[config.mk]
export PLATFORM = asap7
export DESIGN_NAME = control_sequencer
export DESIGN_NICKNAME = d
export VERILOG_FILES = /design/src/rtl/control_sequencer.sv
export SDC_FILE = /design/constraint.sdc
export NUM_CORES = 1
export LEC_CHECK = 0
export BUFFER_PORTS_ARGS = -buffer_cell BUFx4_ASAP7_75t_R
export CAP_MARGIN = 10
export CORE_ASPECT_RATIO = 0.75
export CORE_MARGIN = 2
export CORE_UTILIZATION = 54
export CORNER = TC
export CTS_CLUSTER_DIAMETER = 25
export DETAILED_ROUTE_END_ITERATION = 7
export PLACE_DENSITY = 0.87
export SETUP_SLACK_MARGIN = 10.0
export SLEW_MARGIN = 20
export SYNTH_ARGS = -nofsm -noshare
export SYNTH_HDL_FRONTEND = slang
export SYNTH_SLANG_ARGS = --single-unit
[constraint.sdc]
# times in ps, capacitances in fF
create_clock -name clk -period 420 [get_ports clk]
set_input_delay 84 -clock clk [delete_from_list [all_inputs] [get_ports clk]]
set_output_delay 84 -clock clk [all_outputs]
set_load 0.5 [all_outputs]
[src/rtl/control_sequencer.sv]
// control_sequencer: multi-cycle fetch/exec/jump sequencer driving datapath strobes.
// Strobes are Mealy outputs of the registered state and are forced low while rst is asserted.
module control_sequencer #(
  parameter int CNT_W = 16
) (
  input  logic             clk,
  input  logic             rst,
  input  logic             run,
  input  logic             mem_ready,
  input  logic             movea,
  input  logic             moveb,
  input  logic             movec,
  input  logic             add,
  input  logic             sub,
  input  logic             and1,
  input  logic             not1,
  input  logic             rsr,
  input  logic             rsl,
  input  logic             jmp,
  input  logic             jz,
  input  logic             jc,
  input  logic             in1,
  input  logic             out1,
  input  logic             nop,
  input  logic             halt,
  input  logic             flag_z,
  input  logic             flag_c,
  output logic             dec_en,
  output logic             pc_oe,
  output logic             mem_rd,
  output logic             ir_ld,
  output logic             pc_inc,
  output logic             pc_ld,
  output logic             rf_we,
  output logic             alu_oe,
  output logic [2:0]       alu_op,
  output logic             flag_we,
  output logic             io_in_oe,
  output logic             io_out_ld,
  output logic             halted,
  output logic             illegal,
  output logic [CNT_W-1:0] instr_count
);
  typedef enum logic [1:0] {S_FETCH, S_EXEC, S_JUMP, S_HALT} state_t;
  state_t state_q, state_d;
  logic taken_q, taken_d, retire;
  logic [CNT_W-1:0] cnt_q;
  logic is_move, is_alu, is_jump;
  assign is_move = movea | moveb | movec;
  assign is_alu  = add | sub | and1 | not1 | rsr | rsl;
  assign is_jump = jmp | jz | jc;
  always_comb begin
    state_d   = state_q;
    taken_d   = taken_q;
    retire    = 1'b0;
    dec_en    = 1'b0;
    pc_oe     = 1'b0;
    mem_rd    = 1'b0;
    ir_ld     = 1'b0;
    pc_inc    = 1'b0;
    pc_ld     = 1'b0;
    rf_we     = 1'b0;
    alu_oe    = 1'b0;
    alu_op    = 3'd0;
    flag_we   = 1'b0;
    io_in_oe  = 1'b0;
    io_out_ld = 1'b0;
    halted    = 1'b0;
    illegal   = 1'b0;
    if (rst) begin
      case (state_q)
        S_FETCH: begin
          pc_oe  = run;
          mem_rd = run;
          ir_ld  = run & mem_ready;
          pc_inc = run & mem_ready;
          state_d = (run & mem_ready) ? S_EXEC : S_FETCH;
        end
        S_EXEC: begin
          dec_en    = 1'b1;
          alu_oe    = is_move | is_alu;
          rf_we     = is_move | is_alu | in1;
          flag_we   = is_alu;
          io_in_oe  = in1;
          io_out_ld = out1;
          alu_op    = add ? 3'd0 : sub ? 3'd1 : and1 ? 3'd2 : not1 ? 3'd3 :
                      rsr ? 3'd4 : rsl ? 3'd5 : is_move ? 3'd6 : 3'd0;
          illegal   = ~(is_move | is_alu | is_jump | in1 | out1 | nop | halt);
          retire    = ~is_jump;
          taken_d   = is_jump ? (jmp | (jz & flag_z) | (jc & flag_c)) : taken_q;
          state_d   = is_jump ? S_JUMP : halt ? S_HALT : S_FETCH;
        end
        S_JUMP: begin
          pc_oe   = 1'b1;
          mem_rd  = 1'b1;
          pc_ld   = mem_ready & taken_q;
          pc_inc  = mem_ready & ~taken_q;
          retire  = mem_ready;
          state_d = mem_ready ? S_FETCH : S_JUMP;
        end
        default: halted = 1'b1;
      endcase
    end
  end
  always_ff @(posedge clk or negedge rst) begin
    if (!rst) begin
      state_q <= S_FETCH;
      taken_q <= 1'b0;
      cnt_q   <= '0;
    end else begin
      state_q <= state_d;
      taken_q <= taken_d;
      if (retire && !(&cnt_q)) cnt_q <= cnt_q + CNT_W'(1);
    end
  end
  assign instr_count = cnt_q;
endmodule

==> reports/results.ini, run 1 <==
[timing]
fmax_mhz = 2690
hold_violations = 0
setup_violations = 0
finalMaxSlewViolations = 0
relSlewSlack_pct = 74.5
rsz0062_at_grt = false
worst_pin_slew_ps = 81.5
period_share_pct = 88.5
worst_slack_ps = 48.5
period_minus_slack_ps = 372
timing.setup.tns_ps = 0
fin_skew_ps = 4.05

[clock_network]
htreeDepth = 1
clock_latency_ps = 45
cts-root-buf = BUFx2
ctsHoldBuffers = 0
cts_made_buffers = 3
cts_setup_buffers = 0
clock_path_buffers = 2
cts_tree = done
cts.sinks = 19
cts_resized = 0
path_clk_slew_ps = 31

[final_layout]
antenna_cells = 0
drive_above_1_share_pct = 39.4
finalInstanceArea_um2 = 25.0
stdcell_count = 237
fillCellCount = 142
synthToLayoutAreaGrowth_pct = 41.0
nets = 226

[detailed_routing]
drt_iter0_markers = 50
ant_nets = 0
dr.pass1.iters = 3
drt-total-wl_um = 437
vias = 1504
remaining_drc_errors = 0
vias_per_cell = 6.35
wl_per_cell_um = 1.84

[placed_design]
dp_cells = 233
place_ws_ps = 49.2
dp_hpwl_um = 377
dpl_cell_area_um2 = 24.7
place_congestion = 0.513
portBuffers = 53

[synth]
synth_seq_cells = 19
synth_flop_cell = DFFASRHQNx1
netlist_area_um2 = 17.7
synth_cell_type_count = 30
syn_inst = 130
synth_area_per_cell_um2 = 0.136
yosysSeqAreaShare_pct = 40.7
synthArstFlopShare_pct = 100
ys_warn_count = 1

[worst_hold_path]
hold_path_class = in2async

[pwr]
pwr_density_cell_nw_per_um2 = 7270
max-vdd-ir-drop_v = 0.00212
p_leak_nw = 22.4
p_total_w = 0.000182

[die]
ios = 54
rows = 17
dieWidth_um = 10.6
core_area_um2 = 30.0
start_util_pct = 59.1
die-area_um2 = 95.1
die_h_um = 8.96

[worst_setup_path]
critPathMaxFanout = 26
cp.required_ps = 336
start_kind = input pin
endpoint_kind = primary output
worstSetupPathType = in2out
critPathArrivalTime_ps = 288

[grt]
grt_util_all_layers_pct = 5.79
grt_pass1_vias = 1429
grt_pass1_wl_um = 708
gr-total-overflow = 0
grt_start_max_net_pins = 27

[job]
maxCapViolCount = 0

[outcome]
outcome = completed

[cell type report]
cell class                      count  area, um^2  share of cell area, %
Timing Repair Buffer               53        5.41                   21.7
Tap cell                           34       0.991                   3.97
Inverter                           26        1.14                   4.55
Clock buffer                        4       0.292                   1.17
Tie cell                           19       0.831                   3.33
Multi-Input combinational cell     82        9.11                   36.5
Sequential cell                    19        7.20                   28.8
[per-layer routing]
| metal | GRT usage [%] | vias to the layer above | wire length (um) |
|---|---|---|---|
| M3 | 11.7 | 125 | 215 |
| M5 | 2.06 | 0 | 26 |
| M2 | 11.6 | 781 | 142 |
| M4 | 2.95 | 40 | 52 |
| M1 | - | 558 | - |
| M6 | 0 | 0 | 0 |
| M7 | 0 | - | 0 |
[registers in the layout, indices dropped and copies added (netlist names)]
name	cells
state_q	2
instr_count	16
taken_q	1
[per-stage QoR]
step | util, % | hold slack (ps)
floorplan | - | 62.8
global placement | 82.3 | 67.2
detailed placement | 82.3 | 67.1
CTS | 83.3 | 41.2
global route | 83.3 | 41.0
finish | 83.3 | 41.3
[critical path, cell delays in order]
cell	delay, ps
BUFx4	42
NAND2x1	29
OR5x1	48
OR5x1	47
INVx1	10
BUFx4	23
[placed cells by master (no fill, tap or decap), drive strengths merged, types with 3 or more instances in the layout]
cell       Yosys  routed
AND2           7       7
AND3          11      11
AO21           9       9
BUF            2      57
DFFASRHQN     19      19
INV           26      26
NAND2          3       3
NOR2           4       4
OA21           3       3
OAI21          5       5
OR2            3       3
OR3            8       8
OR4            8       8
OR5            4       4
TIEHI          1      19
XNOR2          8       8
[power by group]
group          switching [W]  internal, W  total [W]
Sequential         0.0000151    0.0000618  0.0000769
Clock              0.0000157   0.00000973  0.0000254
Combinational      0.0000323    0.0000469  0.0000792
Total              0.0000631     0.000118   0.000182
[cell usage after synthesis, drive strengths merged, types with 4 or more instances]
cell / n / area [um^2]
NOR2: 4 / 0.350
OR5: 4 / 0.467
AND2: 7 / 0.612
OR4: 8 / 0.831
AND3: 11 / 1.09
OR3: 8 / 0.744
INV: 26 / 1.14
DFFASRHQN: 19 / 7.20
OAI21: 5 / 0.583
XNOR2: 8 / 1.37
AO21: 9 / 0.787
[cell families after synthesis]
logic type,synth area share (%)
DFF,40.7
xor gates and xnor gates,7.74
buffers and inverters,7.65
AOI/OAI and AO/OA,15.1
and+or+nand+nor,28.6
other,0.247
[final timing paths]
| check | startpoint | end | slack [ps] | cells after the start |
|---|---|---|---|---|
| setup / recovery | rst | illegal | 48 | 6 |
| hold / removal | rst | state_q[0]$_DFFE_PN0P_ | 41 | 1 |
| setup reg to reg | state_q[0]$_DFFE_PN0P_ | instr_count[13]$_DFFE_PN0P_ | 95 | 5 |
| hold reg to reg | instr_count[14]$_DFFE_PN0P_ | instr_count[14]$_DFFE_PN0P_ | 66 | 1 |
| max in group asynchronous | rst | instr_count[11]$_DFFE_PN0P_ | 356 | 1 |
| min in group clk | instr_count[14]$_DFFE_PN0P_ | instr_count[14]$_DFFE_PN0P_ | 66 | 1 |
(Power assumes the default switching activity.)
==> run 2, diff against run 1 <==
--- a/config.mk
+++ b/config.mk
@@ -5,16 +5,18 @@
 export SDC_FILE = /design/constraint.sdc
 export NUM_CORES = 1
 export LEC_CHECK = 0
+export ABC_AREA = 1
 export BUFFER_PORTS_ARGS = -buffer_cell BUFx4_ASAP7_75t_R
 export CAP_MARGIN = 10
 export CORE_ASPECT_RATIO = 0.75
 export CORE_MARGIN = 2
-export CORE_UTILIZATION = 54
+export CORE_UTILIZATION = 57
 export CORNER = TC
 export CTS_CLUSTER_DIAMETER = 25
 export DETAILED_ROUTE_END_ITERATION = 7
-export PLACE_DENSITY = 0.87
+export PLACE_DENSITY_LB_ADDON = 0.15
 export SETUP_SLACK_MARGIN = 10.0
+export SKIP_CTS_REPAIR_TIMING = 1
 export SLEW_MARGIN = 20
 export SYNTH_ARGS = -nofsm -noshare
 export SYNTH_HDL_FRONTEND = slang
==> run 2 against run 1 <==
Effect of this change: design area is 23% higher; utilization is 0.82 points lower; synthesized area is 32% higher; critical path depth is 1 higher; sequential power is 13% lower; first-iteration DRC count is 60% lower; die area is 14% higher; clock power is 33% higher; routed wire length is 14% higher; critical endpoint is now alu_op[1]; largest cell class unchanged.
==> reports/results.ini, run 2 <==
[worst_setup_path]
worstSetupPathType = reg2out
cp_num_buf_inv = 3  ; unchanged
slowest_stage = DFFASRHQNx1
cp-startpoint = state_q[0]$_DFFE_PN0P_
cp.required_ps = 336  ; about the same
critPathMaxFanout = 11  ; -58%
endpoint_kind = primary output
r2r_cells = 8  ; +3
worstPathCellList = INVx2 -> NAND2x1 -> NOR2x2 -> INVx1 -> OR3x1 -> NOR2x1 -> BUFx4
start_kind = register
cp_num_cells = 7  ; +1
critPathArrivalTime_ps = 296  ; +9 ps
r2r_start = state_q[1]$_DFFE_PN0P_
max_stage_delay_ps = 82  ; +34 ps
critPathTopFamily = simple AND/OR/NAND/NOR gates

[grt]
grt_start_max_net_pins = 24  ; -11%
gr-total-overflow = 0  ; unchanged
grt_util_all_layers_pct = 5.89  ; +0.096 points
grt_pass1_wl_um = 828  ; +17%
grt_pass1_vias = 1770  ; +24%

[detailed_routing]
dr.pass1.iters = 4  ; +1
wl_per_cell_um = 1.69  ; -8.3%
drt_iter0_markers = 20  ; -60%
wl_m2_um = 172  ; +21%
vias_per_cell = 5.96  ; -6.1%
m4_length_um = 65  ; +25%
remaining_drc_errors = 0  ; unchanged
vias = 1752  ; +16%
ant_nets = 0  ; unchanged
drt-total-wl_um = 497  ; +14%
dr_wl_m3_um = 228  ; +6.0%

[synth]
synth_area_per_cell_um2 = 0.128  ; -6.3%
yosysSeqAreaShare_pct = 30.8  ; -9.8 points
synth_top_area_share_pct = 30.8  ; -9.8 points
yosys-top-cells-count = INVx1, NOR2x1, DFFASRHQNx1
synth_seq_cells = 19  ; unchanged
synth_flop_cell = DFFASRHQNx1
synth.largest_area_cell = DFFASRHQNx1
synth_area_leaders = DFFASRHQNx1, NOR2x1, XOR2x2
yosysMostFrequentCell = INVx1
syn_inst = 183  ; +41%
synth_cell_type_count = 28  ; -6.7%
ys_warn_count = 1  ; unchanged
netlist_area_um2 = 23.4  ; +32%
synthArstFlopShare_pct = 100  ; unchanged

[clock_network]
cts_tree = done
path_clk_slew_ps = 30  ; about the same
clock_latency_ps = 47  ; +2 ps
cts-root-buf = BUFx2
clock_path_buffers = 2  ; unchanged
cts.sinks = 19  ; unchanged
htreeDepth = 1  ; unchanged
cts_made_buffers = 3  ; unchanged

[placed_design]
dp_hpwl_um = 435  ; +16%
dp_cells = 290  ; +24%
place_congestion = 0.579  ; +13%
place_ws_ps = 70.1  ; +20.9 ps
portBuffers = 53  ; unchanged

[outcome]
outcome = completed

[die]
start_util_pct = 62.5  ; +3.4 points
rows = 19  ; +2
core_area_um2 = 37.4  ; +25%
die-area_um2 = 109  ; +14%
dieWidth_um = 11.4  ; +7.3%
die_h_um = 9.55  ; +6.5%
ios = 54  ; unchanged

[timing]
finalMaxSlewViolations = 0  ; unchanged
timing.setup.tns_ps = 0  ; unchanged
hold_violations = 0  ; unchanged
fin_skew_ps = 5.35  ; +1.29 ps
relSlewSlack_pct = 77.9  ; +3.4 points
fmax_mhz = 2630  ; -2.3%
worst_slack_ps = 39.6  ; -8.87 ps
setup_violations = 0  ; unchanged
period_minus_slack_ps = 380  ; +8.87 ps
worst_pin_slew_ps = 70.6  ; -10.9 ps
rsz0062_at_grt = false
period_share_pct = 90.6  ; +2.1 points

[final_layout]
synthToLayoutAreaGrowth_pct = 31.9
drive_above_1_share_pct = 40.6  ; +1.2 points
largest_register_ffs = 16  ; unchanged
mostFrequentLayoutCells = BUFx4, INVx1, NOR2x1
nets = 279  ; +23%
antenna_cells = 0  ; unchanged
final_common_cell = BUFx4
stdcell_count = 294  ; +24%

[pwr]
max-vdd-ir-drop_v = 0.00265  ; +25%
p_leak_nw = 27.8  ; +24%
pwr_density_cell_nw_per_um2 = 6460  ; -11%

[worst_hold_path]
holdCritStartpoint = instr_count[15]$_DFFE_PN0P_
hold_path_class = reg2reg
hold_depth = 1

[job]
maxCapViolCount = 0  ; unchanged

## run 2: cell types whose count changed in the layout (fill, tap and decap cells not counted), moves of 8 or more
cell | previous run | this run
INVx2 | 0 | 8
NAND2x1 | 3 | 17
NAND2x2 | 0 | 11
NOR2x1 | 4 | 21
OAI21x1 | 5 | 14
XOR2x2 | 0 | 12
## run 2: layer usage
layer	track usage [%]	share of wire (%)	vias up
M7	0	0	-
M6	0	0	0
M5	1.95	6.0	0
M4	4.05	13	34
M3	11.2	46	113
M2	11.7	35	908
M1	-	-	697
## run 2: power breakdown
part	internal [W]	switching, W
clock network	0.0000173	0.0000164
logic	0.0000521	0.0000465
registers	0.0000524	0.0000146
## run 2: logic make-up after synthesis
| group | after synthesis | synth area share (%) |
|---|---|---|
| simple gates | 79 | 34.9 |
| other cells | 1 | 0.187 |
| buf+inv | 39 | 9.67 |
| xor+xnor | 13 | 8.92 |
| flops | 19 | 30.8 |
| compound gates | 32 | 15.5 |
## run 2: metrics by stage
step	total power [W]	utilization [%]	hold slack [ps]	cell area [um^2]
after CTS	0.000200	82.3	57.4	30.8
after floorplan	0.000136	-	56.9	24.2
after detailed placement	0.000167	81.2	59.8	30.4
after global routing	0.000207	82.5	57.5	30.8
final	0.000199	82.5	58.1	30.8
after global placement	0.000166	81.2	59.1	30.4
## run 2: worst register-to-register path, stage delays in order (launching register included)
cell	delay [ps]
DFFASRHQNx1	90
NAND2x1	41
NOR2x2	32
AOI21x1	32
INVx2	15
OAI21x1	11
BUFx6f	38
NAND2x1	30
OAI21x1	11
## run 2: path summary, 6_finish.rpt
path                                                to  slack [ps]
setup / recovery                             alu_op[1]          40
hold / removal             instr_count[15]$_DFFE_PN0P_          58
setup reg to reg            instr_count[6]$_DFFE_PN0P_         103
hold reg to reg            instr_count[15]$_DFFE_PN0P_          58
max in group asynchronous   instr_count[3]$_DFFE_PN0P_         340
min in group asynchronous   instr_count[6]$_DFFE_PN0P_          58
## run 2: final cells by class
class                      count  area (um^2)
clock buffer                   4        0.423
fill                         203         6.56
inverter                      35         1.71
multi-input combinational    124         13.9
sequential                    19         7.20
tap                           38         1.11
tie                           19        0.831
timing repair buffer          55         5.64
==> run 3, diff against run 2 <==
--- a/config.mk
+++ b/config.mk
@@ -6,7 +6,7 @@
 export NUM_CORES = 1
 export LEC_CHECK = 0
 export ABC_AREA = 1
-export BUFFER_PORTS_ARGS = -buffer_cell BUFx4_ASAP7_75t_R
+export BUFFER_PORTS_ARGS = -buffer_cell BUFx2_ASAP7_75t_R
 export CAP_MARGIN = 10
 export CORE_ASPECT_RATIO = 0.75
 export CORE_MARGIN = 2
==> run 3 against run 2 <==
Effect of this change: global-route usage decreased by 0.45 points; sequential share of layout area increased by 1.4 points; die area unchanged; setup slack got worse by 8.0 ps; count of clock-buffer cells in the layout unchanged; clock power decreased by 24%; design area decreased by 5.6%; utilization decreased by 4.6 points; sequential cell count unchanged; first-iteration DRC count increased by 140%; non-clock buffer count unchanged; sequential power about the same; critical path type unchanged; critical endpoint unchanged; largest cell class unchanged.
==> reports/results.ini, run 3 (same netlist as run 2, synthesis figures left out) <==
[timing]
relSlewSlack_pct = 75.6  ; -2.4 points
period_share_pct = 92.5  ; +1.9 points
rsz0062_at_grt = false
timing.setup.tns_ps = 0  ; unchanged
setup_violations = 0  ; unchanged
period_minus_slack_ps = 388  ; +7.96 ps
fin_skew_ps = 4.03  ; -1.32 ps
fmax_mhz = 2580  ; -2.0%
worst_pin_slew_ps = 78.2  ; +7.59 ps
finalMaxSlewViolations = 0  ; unchanged
worst_slack_ps = 31.7  ; -7.96 ps
hold_violations = 0  ; unchanged

[placed_design]
place_congestion = 0.568  ; -2.0%
dp_hpwl_um = 410  ; -5.9%
dpl_cell_area_um2 = 28.8  ; -5.1%
place_ws_ps = 74.4  ; +4.32 ps
portBuffers = 53  ; unchanged
dp_cells = 290  ; unchanged

[detailed_routing]
wl_per_cell_um = 1.60  ; -5.2%
drt-total-wl_um = 471  ; -5.2%
dr.pass1.iters = 3  ; -1
ant_nets = 0  ; unchanged
drt_iter0_markers = 48  ; +140%
vias = 1743  ; -0.51%
remaining_drc_errors = 0  ; unchanged
vias_per_cell = 5.93  ; -0.51%

[worst_setup_path]
timing.rr.end = instr_count[0]$_DFFE_PN0P_
r2r_start = state_q[0]$_DFFE_PN0P_
r2r_slack_ps = 90  ; -13 ps
endpoint_kind = primary output
cp-startpoint = state_q[0]$_DFFE_PN0P_
critPathMaxFanout = 11  ; unchanged
critPathArrivalTime_ps = 304  ; +8 ps
cp.required_ps = 336  ; about the same
start_kind = register
crit_path_end = alu_op[1]
worstSetupPathType = reg2out
r2r_cells = 8  ; unchanged

[final_layout]
fillCellCount = 202  ; -0.49%
stdcell_count = 294  ; unchanged
finalInstanceArea_um2 = 29.1  ; -5.6%
drive_above_1_share_pct = 40.2  ; -0.39 points
mostFrequentLayoutCells = BUFx2, INVx1, NOR2x1
nets = 279  ; unchanged
antenna_cells = 0  ; unchanged
final_util_pct = 77.8  ; -4.6 points
synthToLayoutAreaGrowth_pct = 24.5
final_common_cell = BUFx2
largest_register_ffs = 16  ; unchanged

[pwr]
p_comb_share_pct = 48.9  ; -0.6 points
seq_power_share_pct = 36.9  ; +3.3 points
power.internal_w = 0.000105  ; -14%
max-vdd-ir-drop_v = 0.00228  ; -14%
pwr-share-clk_pct = 14.1  ; -2.8 points
p_sw_w = 0.0000760  ; -1.7%
netSwitchingFraction_pct = 42.1  ; +3.2 points
pwr_density_cell_nw_per_um2 = 6210  ; -3.8%
p_leak_nw = 23.6  ; -15%

[grt]
grt_pass1_vias = 1669  ; -5.7%
gr-total-overflow = 0  ; unchanged
grt_util_all_layers_pct = 5.44  ; -0.45 points
use_m3_pct = 10.6  ; -0.58 points
use_m2_pct = 10.9  ; -0.86 points
use_m4_pct = 4.05  ; unchanged
grt_pass1_wl_um = 766  ; -7.5%
busiest_layer = M2
grt_start_max_net_pins = 24  ; unchanged

[clock_network]
cts.sinks = 19  ; unchanged
cts_made_buffers = 3  ; unchanged
clock_latency_ps = 46  ; about the same
clock_path_buffers = 2  ; unchanged
htreeDepth = 1  ; unchanged
cts-root-buf = BUFx2
path_clk_slew_ps = 32  ; about the same
cts_tree = done

[die]
rows = 19  ; unchanged
die_h_um = 9.55  ; unchanged
dieWidth_um = 11.4  ; unchanged
ios = 54  ; unchanged
core_area_um2 = 37.4  ; unchanged
start_util_pct = 62.5  ; unchanged
die-area_um2 = 109  ; unchanged

[outcome]
outcome = completed

[job]
maxCapViolCount = 0  ; unchanged

[worst_hold_path]
hold_path_class = in2async

## run 3: metal layers
| layer | routed length (um) | share of wire [%] |
|---|---|---|
| M2 | 163 | 35 |
| M3 | 218 | 46 |
| M4 | 69 | 15 |
| M5 | 19 | 4.0 |
| M6 | 0 | 0 |
| M7 | 0 | 0 |
## run 3: area by class of cell
| class | instances | area (um^2) | area share (%) |
|---|---|---|---|
| Clock buffer | 4 | 0.292 | 1.00 |
| Inverter | 35 | 1.71 | 5.86 |
| Multi-Input combinational cell | 124 | 13.9 | 47.6 |
| Sequential cell | 19 | 7.20 | 24.7 |
| Tap cell | 38 | 1.11 | 3.81 |
| Tie cell | 19 | 0.831 | 2.86 |
| Timing Repair Buffer | 55 | 4.10 | 14.1 |
## run 3: worst min path at each step
stage | to | cells after the start | slack (ps) | startpoint
6_report | state_q[1]$_DFFE_PN0P_ | 2 | 52 | rst
2_1_floorplan | instr_count[15]$_DFFE_PN0P_ | 1 | 57 | instr_count[15]$_DFFE_PN0P_
4_1_cts | state_q[1]$_DFFE_PN0P_ | 2 | 52 | rst
3_3_place_gp | instr_count[15]$_DFFE_PN0P_ | 1 | 59 | instr_count[15]$_DFFE_PN0P_
3_5_place_dp | instr_count[15]$_DFFE_PN0P_ | 1 | 60 | instr_count[15]$_DFFE_PN0P_
5_1_grt | state_q[0]$_DFFE_PN0P_ | 2 | 51 | rst
## run 3: metrics by stage
stage | total power (W) | hold WS, ps
3_3_place_gp | 0.000157 | 59.0
2_1_floorplan | 0.000136 | 56.9
5_1_grt | 0.000188 | 50.9
4_1_cts | 0.000182 | 52.3
6_report | 0.000181 | 51.6
3_5_place_dp | 0.000157 | 59.7
## run 3: worst max-delay path: stages, from the launching register on
cell and delay (ps):
DFFASRHQNx1 81, INVx2 24, NAND2x1 18, NOR2x1 43, INVx1 26, OR3x1 35
NOR2x1 11, BUFx2 19
## run 3: power by group through the flow
stage,clock network (W),registers [W],logic [W]
global route,0.0000269,0.0000674,0.0000938
detailed placement,0,0.0000681,0.0000890
floorplan,0,0.0000667,0.0000689
finish,0.0000255,0.0000668,0.0000885
global placement,0,0.0000683,0.0000884
CTS,0.0000258,0.0000668,0.0000893
